## src/rtl/path_meas_pkg.sv

```systemverilog
// Shared types and default sizes for the delay-path launch/capture controller.
package path_meas_pkg;

  typedef enum logic [2:0] {
    IDLE,
    PRESET,
    LAUNCH,
    WAIT,
    SYNC,
    CHECK,
    FINISH
  } state_t;

  localparam int DEF_DLY_W  = 8;
  localparam int DEF_CNT_W  = 16;
  localparam int DEF_SETTLE = 16;

  // Width of a down-counter that must hold n-1.
  function automatic int cnt_w_for(input int n);
    return (n > 1) ? $clog2(n) : 1;
  endfunction

endpackage

```

## src/rtl/path_launch_capture_if.sv

```systemverilog
// Control/status and path connections of the launch/capture controller.
interface path_launch_capture_if #(
  parameter int DLY_W = path_meas_pkg::DEF_DLY_W,
  parameter int CNT_W = path_meas_pkg::DEF_CNT_W
);
  logic             start;
  logic [DLY_W-1:0] sample_delay;
  logic [CNT_W-1:0] num_trials;
  logic             path_in;
  logic             path_out;
  logic             busy;
  logic             done;
  logic [CNT_W-1:0] err_count;
  logic             last_sample;

  modport master (
    output start, sample_delay, num_trials, path_out,
    input  path_in, busy, done, err_count, last_sample
  );

  modport slave (
    input  start, sample_delay, num_trials, path_out,
    output path_in, busy, done, err_count, last_sample
  );
endinterface

```

## src/rtl/path_capture_sync.sv

```systemverilog
// Enabled capture flop at the chain end followed by a stabilising re-register.
module path_capture_sync (
  input  logic clk,
  input  logic rst,
  input  logic i_cap_en,
  input  logic i_sync_en,
  input  logic i_path_out,
  output logic o_sample
);
  (* keep = "true", dont_touch = "true" *) logic r_cap_p0;
  (* keep = "true", dont_touch = "true" *) logic r_sync_p1;

  // Capture stage: may go metastable, never compared directly.
  always_ff @(posedge clk) begin
    if (i_cap_en) r_cap_p0 <= i_path_out;
  end

  // Stabilising stage.
  always_ff @(posedge clk) begin
    if (rst)            r_sync_p1 <= 1'b0;
    else if (i_sync_en) r_sync_p1 <= r_cap_p0;
  end

  assign o_sample = r_sync_p1;
endmodule

```

## src/rtl/path_launch_capture.sv

```systemverilog
// Repeatedly launches an edge into a delay chain and counts late captures at its end.
module path_launch_capture
  import path_meas_pkg::*;
#(
  parameter int DLY_W        = DEF_DLY_W,
  parameter int CNT_W        = DEF_CNT_W,
  parameter int SETTLE       = DEF_SETTLE,
  parameter int PATH_INVERTS = 0
) (
  input  logic                 clk,
  input  logic                 rst,
  path_launch_capture_if.slave bus
);
  localparam int   SET_W = cnt_w_for(SETTLE);
  localparam logic INV   = (PATH_INVERTS != 0);

  state_t           r_state;
  state_t           w_state_nxt;
  logic [DLY_W-1:0] r_dly_lat;
  logic [DLY_W-1:0] r_dly_cnt;
  logic [CNT_W-1:0] r_trials_lat;
  logic [CNT_W-1:0] r_trial_cnt;
  logic [CNT_W-1:0] r_err_cnt;
  logic [CNT_W-1:0] w_trial_inc;
  logic [SET_W-1:0] r_settle_cnt;
  logic             r_pol;
  (* keep = "true", dont_touch = "true" *) logic r_path_in;
  logic             w_busy;
  logic             w_done;
  logic             w_cap_en;
  logic             w_sync_en;
  logic             w_last_sample;
  logic             w_expected;
  logic             w_accept;
  logic             w_enter_preset;

  function automatic logic [CNT_W-1:0] sat_inc(input logic [CNT_W-1:0] v);
    return (&v) ? v : v + CNT_W'(1);
  endfunction

  assign w_accept       = (r_state == IDLE) && bus.start;
  assign w_trial_inc    = r_trial_cnt + CNT_W'(1);
  assign w_expected     = ~r_pol ^ INV;
  assign w_enter_preset = (w_state_nxt == PRESET) && (r_state != PRESET);

  always_ff @(posedge clk) begin
    if (rst) r_state <= IDLE;
    else     r_state <= w_state_nxt;
  end

  always_comb begin
    w_state_nxt = r_state;
    w_busy      = 1'b1;
    w_done      = 1'b0;
    w_cap_en    = 1'b0;
    w_sync_en   = 1'b0;
    case (r_state)
      IDLE: begin
        w_busy = 1'b0;
        if (w_accept) w_state_nxt = (bus.num_trials == '0) ? FINISH : PRESET;
      end
      PRESET: if (r_settle_cnt == '0) w_state_nxt = LAUNCH;
      LAUNCH: w_state_nxt = WAIT;
      WAIT: begin
        if (r_dly_cnt == '0) begin
          w_cap_en    = 1'b1;
          w_state_nxt = SYNC;
        end
      end
      SYNC: begin
        w_sync_en   = 1'b1;
        w_state_nxt = CHECK;
      end
      CHECK: w_state_nxt = (w_trial_inc == r_trials_lat) ? FINISH : PRESET;
      FINISH: begin
        w_busy      = 1'b0;
        w_done      = 1'b1;
        w_state_nxt = IDLE;
      end
      default: w_state_nxt = IDLE;
    endcase
  end

  // Launch flop and run bookkeeping; path_in is parked at pol before PRESET starts.
  always_ff @(posedge clk) begin
    if (rst) begin
      r_path_in   <= 1'b0;
      r_pol       <= 1'b0;
      r_trial_cnt <= '0;
      r_err_cnt   <= '0;
    end else begin
      case (r_state)
        IDLE: begin
          if (w_accept) begin
            r_pol       <= 1'b0;
            r_trial_cnt <= '0;
            r_err_cnt   <= '0;
            if (bus.num_trials != '0) r_path_in <= 1'b0;
          end
        end
        LAUNCH: r_path_in <= ~r_pol;
        CHECK: begin
          if (w_last_sample != w_expected) r_err_cnt <= sat_inc(r_err_cnt);
          r_trial_cnt <= w_trial_inc;
          r_pol       <= ~r_pol;
        end
        default: ;
      endcase
    end
  end

  always_ff @(posedge clk) begin
    if (w_accept) begin
      r_dly_lat    <= bus.sample_delay;
      r_trials_lat <= bus.num_trials;
    end
    if (w_enter_preset)           r_settle_cnt <= SET_W'(SETTLE - 1);
    else if (r_settle_cnt != '0)  r_settle_cnt <= r_settle_cnt - SET_W'(1);
    if (r_state == LAUNCH)        r_dly_cnt <= r_dly_lat;
    else if (r_dly_cnt != '0)     r_dly_cnt <= r_dly_cnt - DLY_W'(1);
  end

  path_capture_sync u_capture (
    .clk        (clk),
    .rst        (rst),
    .i_cap_en   (w_cap_en),
    .i_sync_en  (w_sync_en),
    .i_path_out (bus.path_out),
    .o_sample   (w_last_sample)
  );

  assign bus.path_in     = r_path_in;
  assign bus.busy        = w_busy;
  assign bus.done        = w_done;
  assign bus.err_count   = r_err_cnt;
  assign bus.last_sample = w_last_sample;
endmodule

```

## src/flat_wrapper.sv

```systemverilog
// flat-port wrapper written by rule: the top's interface ports become plain ports
module path_launch_capture_flat import path_meas_pkg::*;
#(
  parameter int DLY_W        = DEF_DLY_W,
  parameter int CNT_W        = DEF_CNT_W,
  parameter int SETTLE       = DEF_SETTLE,
  parameter int PATH_INVERTS = 0
)
  (clk, rst, bus_start, bus_sample_delay, bus_num_trials, bus_path_out, bus_path_in, bus_busy, bus_done, bus_err_count, bus_last_sample);
  path_launch_capture_if #(.DLY_W(DLY_W), .CNT_W(CNT_W)) bus_i ();
  input  logic clk;
  input  logic rst;
  input wire logic [$bits(bus_i.start)-1:0] bus_start;
  input wire logic [$bits(bus_i.sample_delay)-1:0] bus_sample_delay;
  input wire logic [$bits(bus_i.num_trials)-1:0] bus_num_trials;
  input wire logic [$bits(bus_i.path_out)-1:0] bus_path_out;
  output wire logic [$bits(bus_i.path_in)-1:0] bus_path_in;
  output wire logic [$bits(bus_i.busy)-1:0] bus_busy;
  output wire logic [$bits(bus_i.done)-1:0] bus_done;
  output wire logic [$bits(bus_i.err_count)-1:0] bus_err_count;
  output wire logic [$bits(bus_i.last_sample)-1:0] bus_last_sample;
  assign bus_i.start = bus_start;
  assign bus_i.sample_delay = bus_sample_delay;
  assign bus_i.num_trials = bus_num_trials;
  assign bus_i.path_out = bus_path_out;
  assign bus_path_in = bus_i.path_in;
  assign bus_busy = bus_i.busy;
  assign bus_done = bus_i.done;
  assign bus_err_count = bus_i.err_count;
  assign bus_last_sample = bus_i.last_sample;
  path_launch_capture #(.DLY_W(DLY_W), .CNT_W(CNT_W), .SETTLE(SETTLE), .PATH_INVERTS(PATH_INVERTS)) u_core (.clk(clk), .rst(rst), .bus(bus_i));
endmodule
```

## config.mk

```make
export PLATFORM = asap7
export DESIGN_NAME = path_launch_capture_flat
export DESIGN_NICKNAME = d
export VERILOG_FILES = /design/src/rtl/path_meas_pkg.sv /design/src/rtl/path_launch_capture_if.sv /design/src/rtl/path_capture_sync.sv /design/src/rtl/path_launch_capture.sv /design/src/flat_wrapper.sv
export SDC_FILE = /design/constraint.sdc
export NUM_CORES = 1
export LEC_CHECK = 0
export ABC_AREA = 0
export BUFFER_PORTS_ARGS = -buffer_cell BUFx4_ASAP7_75t_R
export CORE_MARGIN = 1
export CORE_UTILIZATION = 24
export CORNER = TC
export DETAILED_ROUTE_END_ITERATION = 6
export GPL_TIMING_DRIVEN = 0
export PLACE_DENSITY = 0.38
export RECOVER_POWER = 100
export SYNTH_ARGS = -nofsm -noshare
export SYNTH_HDL_FRONTEND = slang
export SYNTH_SLANG_ARGS = --single-unit
```

## constraint.sdc

```tcl
# times in ps, capacitances in fF
create_clock -name clk -period 710 [get_ports clk]
set_clock_uncertainty 20 [all_clocks]
set_input_delay 142 -clock clk [delete_from_list [all_inputs] [get_ports clk]]
set_output_delay 142 -clock clk [all_outputs]
set_load 10 [all_outputs]
```

==> Word-level counts from Yosys, hierarchy flattened <==
Index checks and enable logic that the tools add are counted.
{ "word_totals": {"reg_bits": 75, "input_bits": 28, "out_inout_bits": 20, "word_cells": 70} }
{ "classes": {"add_sub_neg": 4, "eq_ne": 14, "mux": 23, "bitwise_logic": 1, "n_reduce_logical": 17} }
{ "op_table": {"columns": ["op", "count"], "rows": [
  ["16-bit one-hot mux with 2 select lines", 2],
  ["16-bit 2-to-1 mux", 3],
  ["16-bit by 1-bit adder with 16-bit output (second input constant)", 2],
  ["3-bit one-hot mux with 6 select lines", 1],
  ["16-bit == test", 1],
  ["16-bit logical NOT", 1],
  ["8-bit 2-to-1 mux", 2],
  ["16-bit AND reduction", 1],
  ["16-bit nonzero test", 1],
  ["3-bit 2-to-1 mux", 5],
  ["3-bit == test (second input constant)", 3],
  ["8-bit logical NOT", 1],
  ["1-bit 2-to-1 mux", 8],
  ["8-bit nonzero test", 1],
  ["8-bit by 1-bit subtractor with 8-bit output (second input constant)", 1],
  ["3-bit by 1-bit == test with 1-bit output (second input constant)", 2],
  ["3-bit by 2-bit == test with 1-bit output (second input constant)", 2],
  ["2-bit nonzero test", 3],
  ["4-bit logical NOT", 1],
  ["2-bit by 1-bit inequality test with 1-bit output (second input constant)", 2],
  ["2-bit inequality test (second input constant)", 2],
  ["1-bit one-hot mux with 2 select lines", 2],
  ["4-bit AND reduction", 1],
  ["4-bit nonzero test", 1],
  ["9 further kinds", 10]
]} }

==> Logic depth before layout (Yosys ltp) <==
Gate-level depths: netlist (run 1).
{ "depth": {"depth_word": 6, "mapped_depth": 9, "depth_no_buf": 7} }

==> Hierarchy <==
From an unflattened synthesis (run 1), not the netlist that was laid out.
{ "hier_totals": {"cells_unflattened": 483, "hier_area_um2": 60.055} }
{ "by_module_without_submodules": {"columns": ["mod", "instances", "cells_each", "area_per_inst_um2"], "rows": [
  ["path_launch_capture", 1, 473, 58.874],
  ["path_capture_sync", 1, 10, 1.181]
]} }

==> Worst setup path before layout (run 1) <==
No wires, ideal clock.
{ "synth_timing": {"path_type": "input -> register", "start": "input port bus_num_trials[5]", "end": "register u_core.r_settle_cnt[2]", "t_arrival_ps": 353.6, "required_time_ps": 683.5, "slack_ps": 330.0, "cell_stages": 7, "n_path_buf": 0, "path_cell_list": "OR4x1 > OR5x1 > OA21x2 > AOI211x1 > NAND2x1 > AND4x1 > AO221x2"} }
{ "synth_between": {"elab_chain_len": 6} }
{ "synth_rtl": {"columns": ["item", "line", "source"], "rows": [
  ["from (decl)", "flat_wrapper.sv:15", "input wire logic [$bits(bus_i.num_trials)-1:0] bus_num_trials;"],
  ["16-bit logical NOT", "path_launch_capture.sv:60", "if (w_accept) w_state_nxt = (bus.num_trials == '0) ? FINISH : PRESET;"],
  ["3-bit 2-to-1 mux (2 in a row)", "path_launch_capture.sv:60", null],
  ["3-bit one-hot mux with 6 select lines", "path_launch_capture.sv:57", "case (r_state)"],
  ["3-bit by 1-bit == test with 1-bit output", "path_launch_capture.sv:44", "assign w_enter_preset = (w_state_nxt == PRESET) && (r_state != PRESET);"],
  ["1-bit logical AND", "path_launch_capture.sv:44", null],
  ["to (signal assigned)", "path_launch_capture.sv:117", "if (w_enter_preset) r_settle_cnt <= SET_W'(SETTLE - 1);"],
  ["to (signal assigned)", "path_launch_capture.sv:118", "else if (r_settle_cnt != '0) r_settle_cnt <= r_settle_cnt - SET_W'(1);"],
  ["to (decl)", "path_launch_capture.sv:25", "logic [SET_W-1:0] r_settle_cnt;"]
]} }
No other way between the ends.
A chain may end at the register's enable or synchronous reset.

==> Final worst setup path (run 1) <==
{ "layout_timing": {"start": "register u_core.r_err_cnt[2], in the netlist u_core.bus.err_count[2]", "end": "register u_core.r_err_cnt[6], in the netlist u_core.bus.err_count[6]"} }
{ "layout_between": {"elab_chain_len": 4, "word_cells_on_any_way": 7} }
{ "layout_rtl": {"columns": ["item", "line", "source"], "rows": [
  ["from (decl)", "path_launch_capture.sv:23", "logic [CNT_W-1:0] r_err_cnt;"],
  ["from (signal assigned)", "path_launch_capture.sv:103", "if (w_last_sample != w_expected) r_err_cnt <= sat_inc(r_err_cnt);"],
  ["16-bit by 1-bit adder with 16-bit output", "path_launch_capture.sv:38", "return (&v) ? v : v + CNT_W'(1);"],
  ["16-bit 2-to-1 mux", "path_launch_capture.sv:38", null],
  ["16-bit 2-to-1 mux", "path_launch_capture.sv:103", null],
  ["16-bit one-hot mux with 2 select lines", "path_launch_capture.sv:92", "case (r_state)"]
]} }
Several ways; a longest one is shown, not always the timed one. The select of a mux whose other input is x is not followed.

==> run_results.csv, run 1 <==
group,metric,value,unit
run_status,status,"completed",
worst_setup_path,worstPathCellList,"OR3x1 > OR5x1 > OR5x1 > AO21x1 > BUFx2 > BUFx2 > AO21x1 > AOI21x1",
pwr,ir_drop,0.001422,V
worst_setup_path,reg2reg_setup_slack,282,ps
sta,fmax,2.336,GHz
clock_network,cts_setup_buffers,0,
sta,worst_pin_slew,83.16,ps
sta,setup_tns,0,ps
sta,rsz0062_at_grt,"no",
finish,fin_util,28.31,%
synthesis,synth_cells,483,
clock_network,cts_hold_buffers,0,
sta,drv_slew,0,
worst_setup_path,cp-endpoint,"u_core.bus.err_count[6]",
grt,grt_overflow,0,
clock_network,cts_root_buffer,"BUFx4",
drt,remaining_drc_errors,0,
pwr,p_clk_share,31.0,%
drt,antenna_left,0,
drt,dr.first_iter.drc_count,67,
drt,wl_per_cell,2.174,um
pwr,p_int,0.0002467,W
grt,grt_first_pass_wirelength,2244,um
floorplan,die_h,17.91,um
drt,wirelength,1437,um
clock_network,cts_tree,"built",
grt,use_m4,1.546,%
floorplan,core-area,248.6,um2
finish,antennaDiodeCount,0,
clock_network,cts_max_path_buffers,2,
worst_setup_path,path_class,"flip-flop to flip-flop",
pwr,switching_power,0.00009917,W
finish,fin_area,70.38,um2
grt,top_usage_layer,"M2",
synthesis,syn_area_per_cell,0.1258,um2
floorplan,initial_utilization,24.43,%
worst_setup_path,start_kind,"flip-flop",
drt,via_count,4397,
place,routabilityCongestion,0.5467,
floorplan,num_rows,58,
pwr,power_density,4916,nW/um2
pwr,p_comb_share,20.8,%
worst_setup_path,reg2reg_depth,8,
drt,via_per_inst,6.652,
finish,drive_above_1_share,29.17,%
drt,drt-pass1-iter-count,4,
grt,grt_max_degree,15,
worst_setup_path,critPathArrivalTime,460,ps
clock_network,numCtsBuffers,9,
floorplan,die_area,320.7,um2
worst_setup_path,cp.required,742,ps
clock_network,clk_latency,65,ps
floorplan,die_w,17.91,um
grt,grt_pass1_vias,4322,
worst_setup_path,slowest_stage,"DFFHQNx1",
min_path,hold_class,"flip-flop to flip-flop",
sta,period_minus_slack,428.0,ps
clock_network,clk_pin_slew,29,ps
place,detailed_place.area,68.82,um2
worst_setup_path,cp-startpoint,"u_core.bus.err_count[2]",
sta,min_period_over_period,60.29,%
finish,fin_nets,568,
sta,setup_viol,0,
pwr,p_leak,61.02,nW
flow_run,drv_cap,0,
synthesis,synth_warnings,13,
grt,grt_util_all_layers,5.563,%
worst_setup_path,rr_endpoint,"u_core.bus.err_count[6]",
clock_network,h-tree-depth,3,
finish,areaGrowthSynthToFinish,15.87,%
pwr,p_sw_share,28.67,%
clock_network,ctsResizeCount,0,
worst_setup_path,timing.rr.start,"u_core.bus.err_count[2]",
synthesis,netlist_area,60.74,um2
grt,grt_use_m3,11.39,%
grt,globalRoutem2Util,12.50,%
pwr,p_seq_share,48.2,%
place,port_buffers,46,
worst_setup_path,end_kind,"flip-flop",
synthesis,synth_nets,511,
sta,slew_headroom,74.01,%
sta,hold_viol,0,
worst_setup_path,max_stage_delay,74,ps
clock_network,clock-sinks,75,
place,dpl.hpwl,1066,um
floorplan,num_io_pins,48,
worst_setup_path,critPathMaxFanout,10,
-- area by class of cell --
type	instances	area, um2
Sequential cell	75	21.87
Buffer	27	2.041
Clock inverter	5	0.6561
Tap cell	116	3.383
Fill cell	1198	178.2
Multi-Input combinational cell	334	34.47
Inverter	47	2.056
Clock buffer	11	1.793
Timing Repair Buffer	46	4.112
-- cell usage in the layout (no fill, tap or decap), types with 19 or more instances in the layout --
cell      count
NAND2x1      33
DFFHQNx1     75
INVx1        47
BUFx4        35
XNOR2x2      19
BUFx2        46
AND3x1       21
AOI21x1      33
OR3x1        36
AO21x1       55
NOR2x1       38
OA21x2       19
-- registers in the layout, indices dropped and copies added (netlist names) --
signal and flops:
u_core.r_pol 1, u_core.r_state 3, u_core.r_dly_cnt 8, u_core.u_capture.o_sample 1, u_core.bus.path_in 1, u_core.r_settle_cnt 4, u_core.u_capture.r_cap_p0 1, u_core.bus.err_count 16
u_core.r_trial_cnt 16, u_core.r_trials_lat 16, u_core.r_dly_lat 8
-- metrics by stage --
stage / power, W / worst slack, ps / hold slack (ps) / instances
2_1_floorplan: 0.0002323 / 330.0 / 31.99 / 483
3_3_place_gp: 0.0002445 / 281.6 / 35.44 / 645
3_5_place_dp: 0.0002450 / 281.3 / 35.67 / 645
4_1_cts: 0.0003498 / 298.9 / 35.63 / 661
5_1_grt: 0.0003580 / 261.7 / 37.96 / 661
6_report: 0.0003460 / 282.0 / 35.40 / 661
-- metal layers --
layer	vias up	wire (um)
M1	1773	-
M3	151	716
M2	2429	617
M7	-	0
M6	0	0
M5	0	38
M4	44	65
-- power groups by stage --
stage	clock network, W	registers [W]	logic [W]
floorplan	0	0.000170	0.0000622
global placement	0	0.000172	0.0000720
detailed placement	0	0.000172	0.0000727
CTS	0.000110	0.000167	0.0000730
global route	0.000113	0.000168	0.0000760
finish	0.000107	0.000167	0.0000720
-- critical path, delay by kind of cell, from the launching register on --
family / cells / cell delay, ps
AO/OA/AOI/OAI: 3 / 67
AND/OR/NAND/NOR: 3 / 180
flip-flops: 1 / 74
buffers and inverters: 2 / 69
-- how the worst min path moves through the flow --
stage / from / to / slack [ps] / depth (start not counted)
final: u_core.r_dly_lat[7] / u_core.r_dly_cnt[7] / 35 / 1
after global routing: u_core.r_dly_lat[3] / u_core.r_dly_cnt[3] / 38 / 1
after CTS: u_core.r_dly_lat[7] / u_core.r_dly_cnt[7] / 36 / 1
after detailed placement: u_core.r_dly_lat[3] / u_core.r_dly_cnt[3] / 36 / 1
after global placement: u_core.r_dly_lat[7] / u_core.r_dly_cnt[7] / 35 / 1
after floorplan: u_core.r_dly_lat[7] / u_core.r_dly_cnt[7] / 32 / 1
(Power assumes the default switching activity.)
==> inputs of run 2 (changes only) <==
==> constraint.sdc (replaced) <==
# times in ps, capacitances in fF
create_clock -name clk -period 450 [get_ports clk]
set_clock_uncertainty 20 [all_clocks]
set_input_delay 90 -clock clk [delete_from_list [all_inputs] [get_ports clk]]
set_output_delay 90 -clock clk [all_outputs]
set_load 10 [all_outputs]
==> run_results.csv, run 2 (synthesis results as in run 1) <==
group,metric,value,unit
sta,slew_headroom,73.74,%
place,dp.cells,645,
clock_network,cts_max_path_buffers,2,
clock_network,clk_latency,66,ps
pwr,p_leak,61.19,nW
pwr,p_comb_share,20.9,%
finish,fillers,1197,
min_path,hold_start,"bus_sample_delay[6]",
min_path,hold_depth,2,
floorplan,die_area,320.7,um2
finish,fin_nets,568,
worst_setup_path,cp.required,482,ps
grt,grt_first_pass_wirelength,2244,um
sta,setup_tns,0,ps
drt,dr.first_iter.drc_count,67,
worst_setup_path,start_kind,"flip-flop",
pwr,power_density,7744,nW/um2
flow_run,drv_cap,0,
finish,antennaDiodeCount,0,
sta,drv_slew,0,
floorplan,num_rows,58,
worst_setup_path,reg2reg_setup_slack,32,ps
sta,hold_viol,0,
clock_network,numCtsBuffers,9,
worst_setup_path,timing.rr.start,"u_core.bus.err_count[2]",
worst_setup_path,rr_endpoint,"u_core.bus.err_count[6]",
min_path,hold_end,"u_core.r_dly_lat[6]",
drt,remaining_drc_errors,0,
floorplan,initial_utilization,24.43,%
pwr,p_int,0.0003896,W
drt,antenna_left,0,
sta,min_period_over_period,92.94,%
sta,setup_viol,0,
clock_network,ctsResizeCount,0,
finish,drive_above_1_share,29.54,%
clock_network,cts_setup_buffers,0,
worst_setup_path,reg2reg_depth,8,
floorplan,core-area,248.6,um2
sta,worst_pin_slew,84.05,ps
pwr,p_clk_share,30.9,%
pwr,p_seq_share,48.2,%
finish,fin_cells,661,
clock_network,cts_tree,"built",
drt,drt-pass1-iter-count,4,
grt,grt_pass1_vias,4322,
worst_setup_path,critPathArrivalTime,450,ps
drt,via_count,4419,
place,dpl.hpwl,1066,um
sta,fmax,2.391,GHz
pwr,p_sw_share,28.70,%
worst_setup_path,critPathMaxFanout,10,
run_status,status,"completed",
clock_network,clock-sinks,75,
sta,period_minus_slack,418.2,ps
clock_network,clk_pin_slew,29,ps
worst_setup_path,path_class,"flip-flop to flip-flop",
finish,fin_util,28.38,%
drt,wirelength,1438,um
grt,grt_overflow,0,
drt,routed-wl-m3,720,um
drt,wl_per_cell,2.175,um
finish,areaGrowthSynthToFinish,16.18,%
finish,layout_common_cells,"75 x DFFHQNx1, 55 x AO21x1, 47 x INVx1",
grt,grt_util_all_layers,5.563,%
floorplan,die_w,17.91,um
pwr,switching_power,0.0001569,W
clock_network,h-tree-depth,3,
finish,layout_commonest_cell,"DFFHQNx1",
clock_network,cts_hold_buffers,0,
floorplan,die_h,17.91,um
grt,grt_max_degree,15,
pwr,ir_drop,0.002245,V
drt,wl_m2,616,um
min_path,hold_class,"primary input to flip-flop",
place,routabilityCongestion,0.5467,
sta,rsz0062_at_grt,"no",
worst_setup_path,end_kind,"flip-flop",
drt,route.m4.wl,64,um
drt,via_per_inst,6.685,
floorplan,num_io_pins,48,
clock_network,cts_root_buffer,"BUFx4",
place,port_buffers,46,
-- run 2: how the worst max path moves through the flow --
stage | start | endpoint
3_3_place_gp | u_core.bus.err_count[2] | u_core.bus.err_count[12]
6_report | u_core.bus.err_count[2] | u_core.bus.err_count[6]
3_5_place_dp | u_core.r_trial_cnt[0] | u_core.r_settle_cnt[2]
2_1_floorplan | u_core.bus.err_count[2] | u_core.bus.err_count[7]
4_1_cts | u_core.bus.err_count[2] | u_core.bus.err_count[11]
5_1_grt | u_core.bus.err_count[2] | u_core.bus.err_count[11]
-- run 2: stage by stage --
stage | cell area (um2) | hold WS (ps) | power (W) | setup slack [ps]
finish | 70.57 | 28.21 | 0.0005465 | 31.77
global route | 70.57 | 22.80 | 0.0005654 | 19.75
CTS | 71.27 | 24.76 | 0.0005519 | 40.75
detailed placement | 68.82 | 35.67 | 0.0003865 | 44.92
global placement | 68.82 | 35.44 | 0.0003857 | 41.71
floorplan | 60.74 | 31.99 | 0.0003665 | 71.25
-- run 2: final cells by class --
cell class	count	area (um2)	area share, %
multi-input cells	334	34.61	49.05
inverters	47	2.056	2.913
plain buffers	27	2.085	2.955
flip-flops and latches	75	21.87	30.99
clock inverters	5	0.6561	0.9298
clock buffers	11	1.793	2.541
well taps	116	3.383	4.793
repair buffers	46	4.112	5.826
-- run 2: power by group through the flow --
stage               clock network, W  logic [W]  registers (W)
floorplan                          0  0.0000981       0.000268
global placement                   0   0.000114       0.000272
detailed placement                 0   0.000115       0.000272
CTS                         0.000173   0.000115       0.000264
global route                0.000179   0.000121       0.000266
finish                      0.000169   0.000114       0.000263
-- run 2: critical path, stage by stage (launching register included) --
cell      delay, ps
DFFHQNx1         74
OR3x1            51
OR5x1            70
OR5x1            59
AO21x1           25
BUFx2            31
BUFx4f           32
AO21x1           27
AOI21x1          11
-- run 2: routing by layer --
metal / vias to the layer above / share of wire [%] / track usage (%)
M1: 1772 / - / -
M2: 2453 / 43 / 12.50
M3: 152 / 50 / 11.39
M4: 42 / 4.5 / 1.546
M5: 0 / 2.6 / 1.611
M6: 0 / 0 / 0
M7: - / 0 / 0
==> inputs of run 3 (changes only) <==
--- a/config.mk
+++ b/config.mk
@@ -6,13 +6,13 @@
 export NUM_CORES = 1
 export LEC_CHECK = 0
 export ABC_AREA = 0
-export BUFFER_PORTS_ARGS = -buffer_cell BUFx4_ASAP7_75t_R
-export CORE_MARGIN = 1
+export CORE_MARGIN = 0.5
 export CORE_UTILIZATION = 24
 export CORNER = TC
 export DETAILED_ROUTE_END_ITERATION = 6
+export DONT_BUFFER_PORTS = 1
 export GPL_TIMING_DRIVEN = 0
-export PLACE_DENSITY = 0.38
+export PLACE_DENSITY = 0.37
 export RECOVER_POWER = 100
 export SYNTH_ARGS = -nofsm -noshare
 export SYNTH_HDL_FRONTEND = slang
==> run_results.csv, run 3 (synthesis results as in run 1) <==
group,metric,value,unit
finish,areaGrowthSynthToFinish,9.362,%
worst_setup_path,critical_path_buf_inv_count,1,
clock_network,cts_root_buffer,"BUFx4",
worst_setup_path,start_kind,"flip-flop",
worst_setup_path,max_stage_delay,77,ps
sta,drv_slew,0,
pwr,power_density,7839,nW/um2
floorplan,die_h,16.91,um
sta,fmax,2.403,GHz
drt,wirelength,1400,um
drt,routed-wl-m3,672,um
run_status,status,"completed",
worst_setup_path,path_class,"flip-flop to flip-flop",
clock_network,h-tree-depth,3,
finish,layout_common_cells,"75 x DFFHQNx1, 55 x AO21x1, 47 x INVx1",
min_path,hold_depth,1,
place,routabilityCongestion,0.5378,
drt,wl_per_cell,2.244,um
pwr,ir_drop,0.002034,V
sta,slew_headroom,63.95,%
floorplan,die_w,16.91,um
worst_setup_path,critPathMaxFanout,10,
worst_setup_path,timing.rr.start,"u_core.r_trial_cnt[0]",
flow_run,drv_cap,0,
worst_setup_path,critPathArrivalTime,454,ps
finish,fin_util,26.81,%
grt,grt_max_degree,14,
drt,dr.first_iter.drc_count,70,
floorplan,num_rows,58,
pwr,total_power,0.0005207,W
grt,grt_util_all_layers,6.087,%
sta,min_period_over_period,92.49,%
sta,period_minus_slack,416.2,ps
worst_setup_path,end_kind,"flip-flop",
worst_setup_path,slowest_stage,"DFFHQNx1",
sta,worst_pin_slew,115.4,ps
clock_network,numCtsBuffers,9,
min_path,hold_class,"primary input to flip-flop",
drt,antenna_left,0,
worst_setup_path,worstPathCellList,"OR4x1 > BUFx2 > AND3x1 > NOR3x1 > AND5x1 > AND5x1 > AND5x1 > AOI211x1",
floorplan,die_area,285.9,um2
clock_network,clk_pin_slew,26,ps
finish,drive_above_1_share,24.02,%
drt,route.m4.wl,69,um
grt,grt_first_pass_wirelength,2120,um
finish,layout_commonest_cell,"DFFHQNx1",
worst_setup_path,crit_path_frequent_cell,"AND5x1",
drt,via_per_inst,6.811,
clock_network,clock-sinks,75,
worst_setup_path,path_depth,8,
floorplan,initial_utilization,24.51,%
clock_network,cts_setup_buffers,0,
drt,remaining_drc_errors,0,
grt,grt_overflow,0,
drt,wl_m2,602,um
floorplan,num_io_pins,48,
place,port_buffers,0,
drt,via_count,4250,
finish,antennaDiodeCount,0,
grt,grt_pass1_vias,3963,
finish,fin_cells,624,
place,dp.cells,599,
min_path,hold_start,"bus_num_trials[14]",
sta,rsz0062_at_grt,"no",
clock_network,clk_latency,67,ps
drt,drt-pass1-iter-count,2,
worst_setup_path,critPathTopFamily,"simple AND/OR/NAND/NOR gates",
place,dpl.hpwl,1033,um
clock_network,cts_max_path_buffers,2,
worst_setup_path,cp-startpoint,"u_core.r_trial_cnt[0]",
pwr,p_leak,55.42,nW
sta,setup_viol,0,
worst_setup_path,cp.required,487,ps
sta,hold_viol,0,
worst_setup_path,reg2reg_depth,8,
finish,fin_nets,531,
sta,setup_tns,0,ps
floorplan,core-area,247.8,um2
clock_network,cts_tree,"built",
-- run 3: report_power, final --
group | total (W) | internal, W | leakage, nW | switching (W)
registers | 0.000264 | 0.000238 | 16.8 | 0.0000259
logic | 0.000107 | 0.0000608 | 36.1 | 0.0000466
clock network | 0.000150 | 0.0000710 | 2.50 | 0.0000785
total | 0.000521 | 0.000370 | 55.4 | 0.000151
-- run 3: what timing repair did --
item                      4_1_cts  5_1_grt
hold endpoints to repair        0        9
resized for setup               0        0
hold buffers                    0        9
-- run 3: cell type report --
class                      instances  area [um2]
inverter                          47       2.056
sequential                        75       21.87
clock buffer                      13       1.618
multi-input combinational        334       34.42
buffer                            27       2.085
clock inverter                     3      0.3353
timing repair buffer               9      0.6561
fill                            1169       181.3
tap                              116       3.383
-- run 3: worst paths after layout --
check / end / slack (ps)
worst min-delay path: u_core.r_trials_lat[14] / 6
worst max register to register: u_core.r_state[0] / 34
worst max-delay path: u_core.r_state[0] / 34
worst min register to register: u_core.r_dly_cnt[6] / 33
-- run 3: through the flow --
stage / hold WS, ps / cell area (um2) / setup WS (ps)
2_1_floorplan: 31.99 / 60.74 / 71.25
3_3_place_gp: 35.18 / 64.12 / 44.30
3_5_place_dp: 34.96 / 64.12 / 43.28
4_1_cts: 2.153 / 66.08 / 43.70
5_1_grt: 0.1749 / 66.43 / 18.94
6_report: 6.069 / 66.43 / 33.82
-- run 3: per-layer routing --
layer | up-vias | share of wire, % | track usage [%]
M7 | - | 0 | 0
M6 | 0 | 0 | 0
M5 | 0 | 3.9 | 2.070
M4 | 45 | 4.9 | 1.962
M3 | 155 | 48 | 12.01
M2 | 2352 | 43 | 13.67
M1 | 1698 | - | -
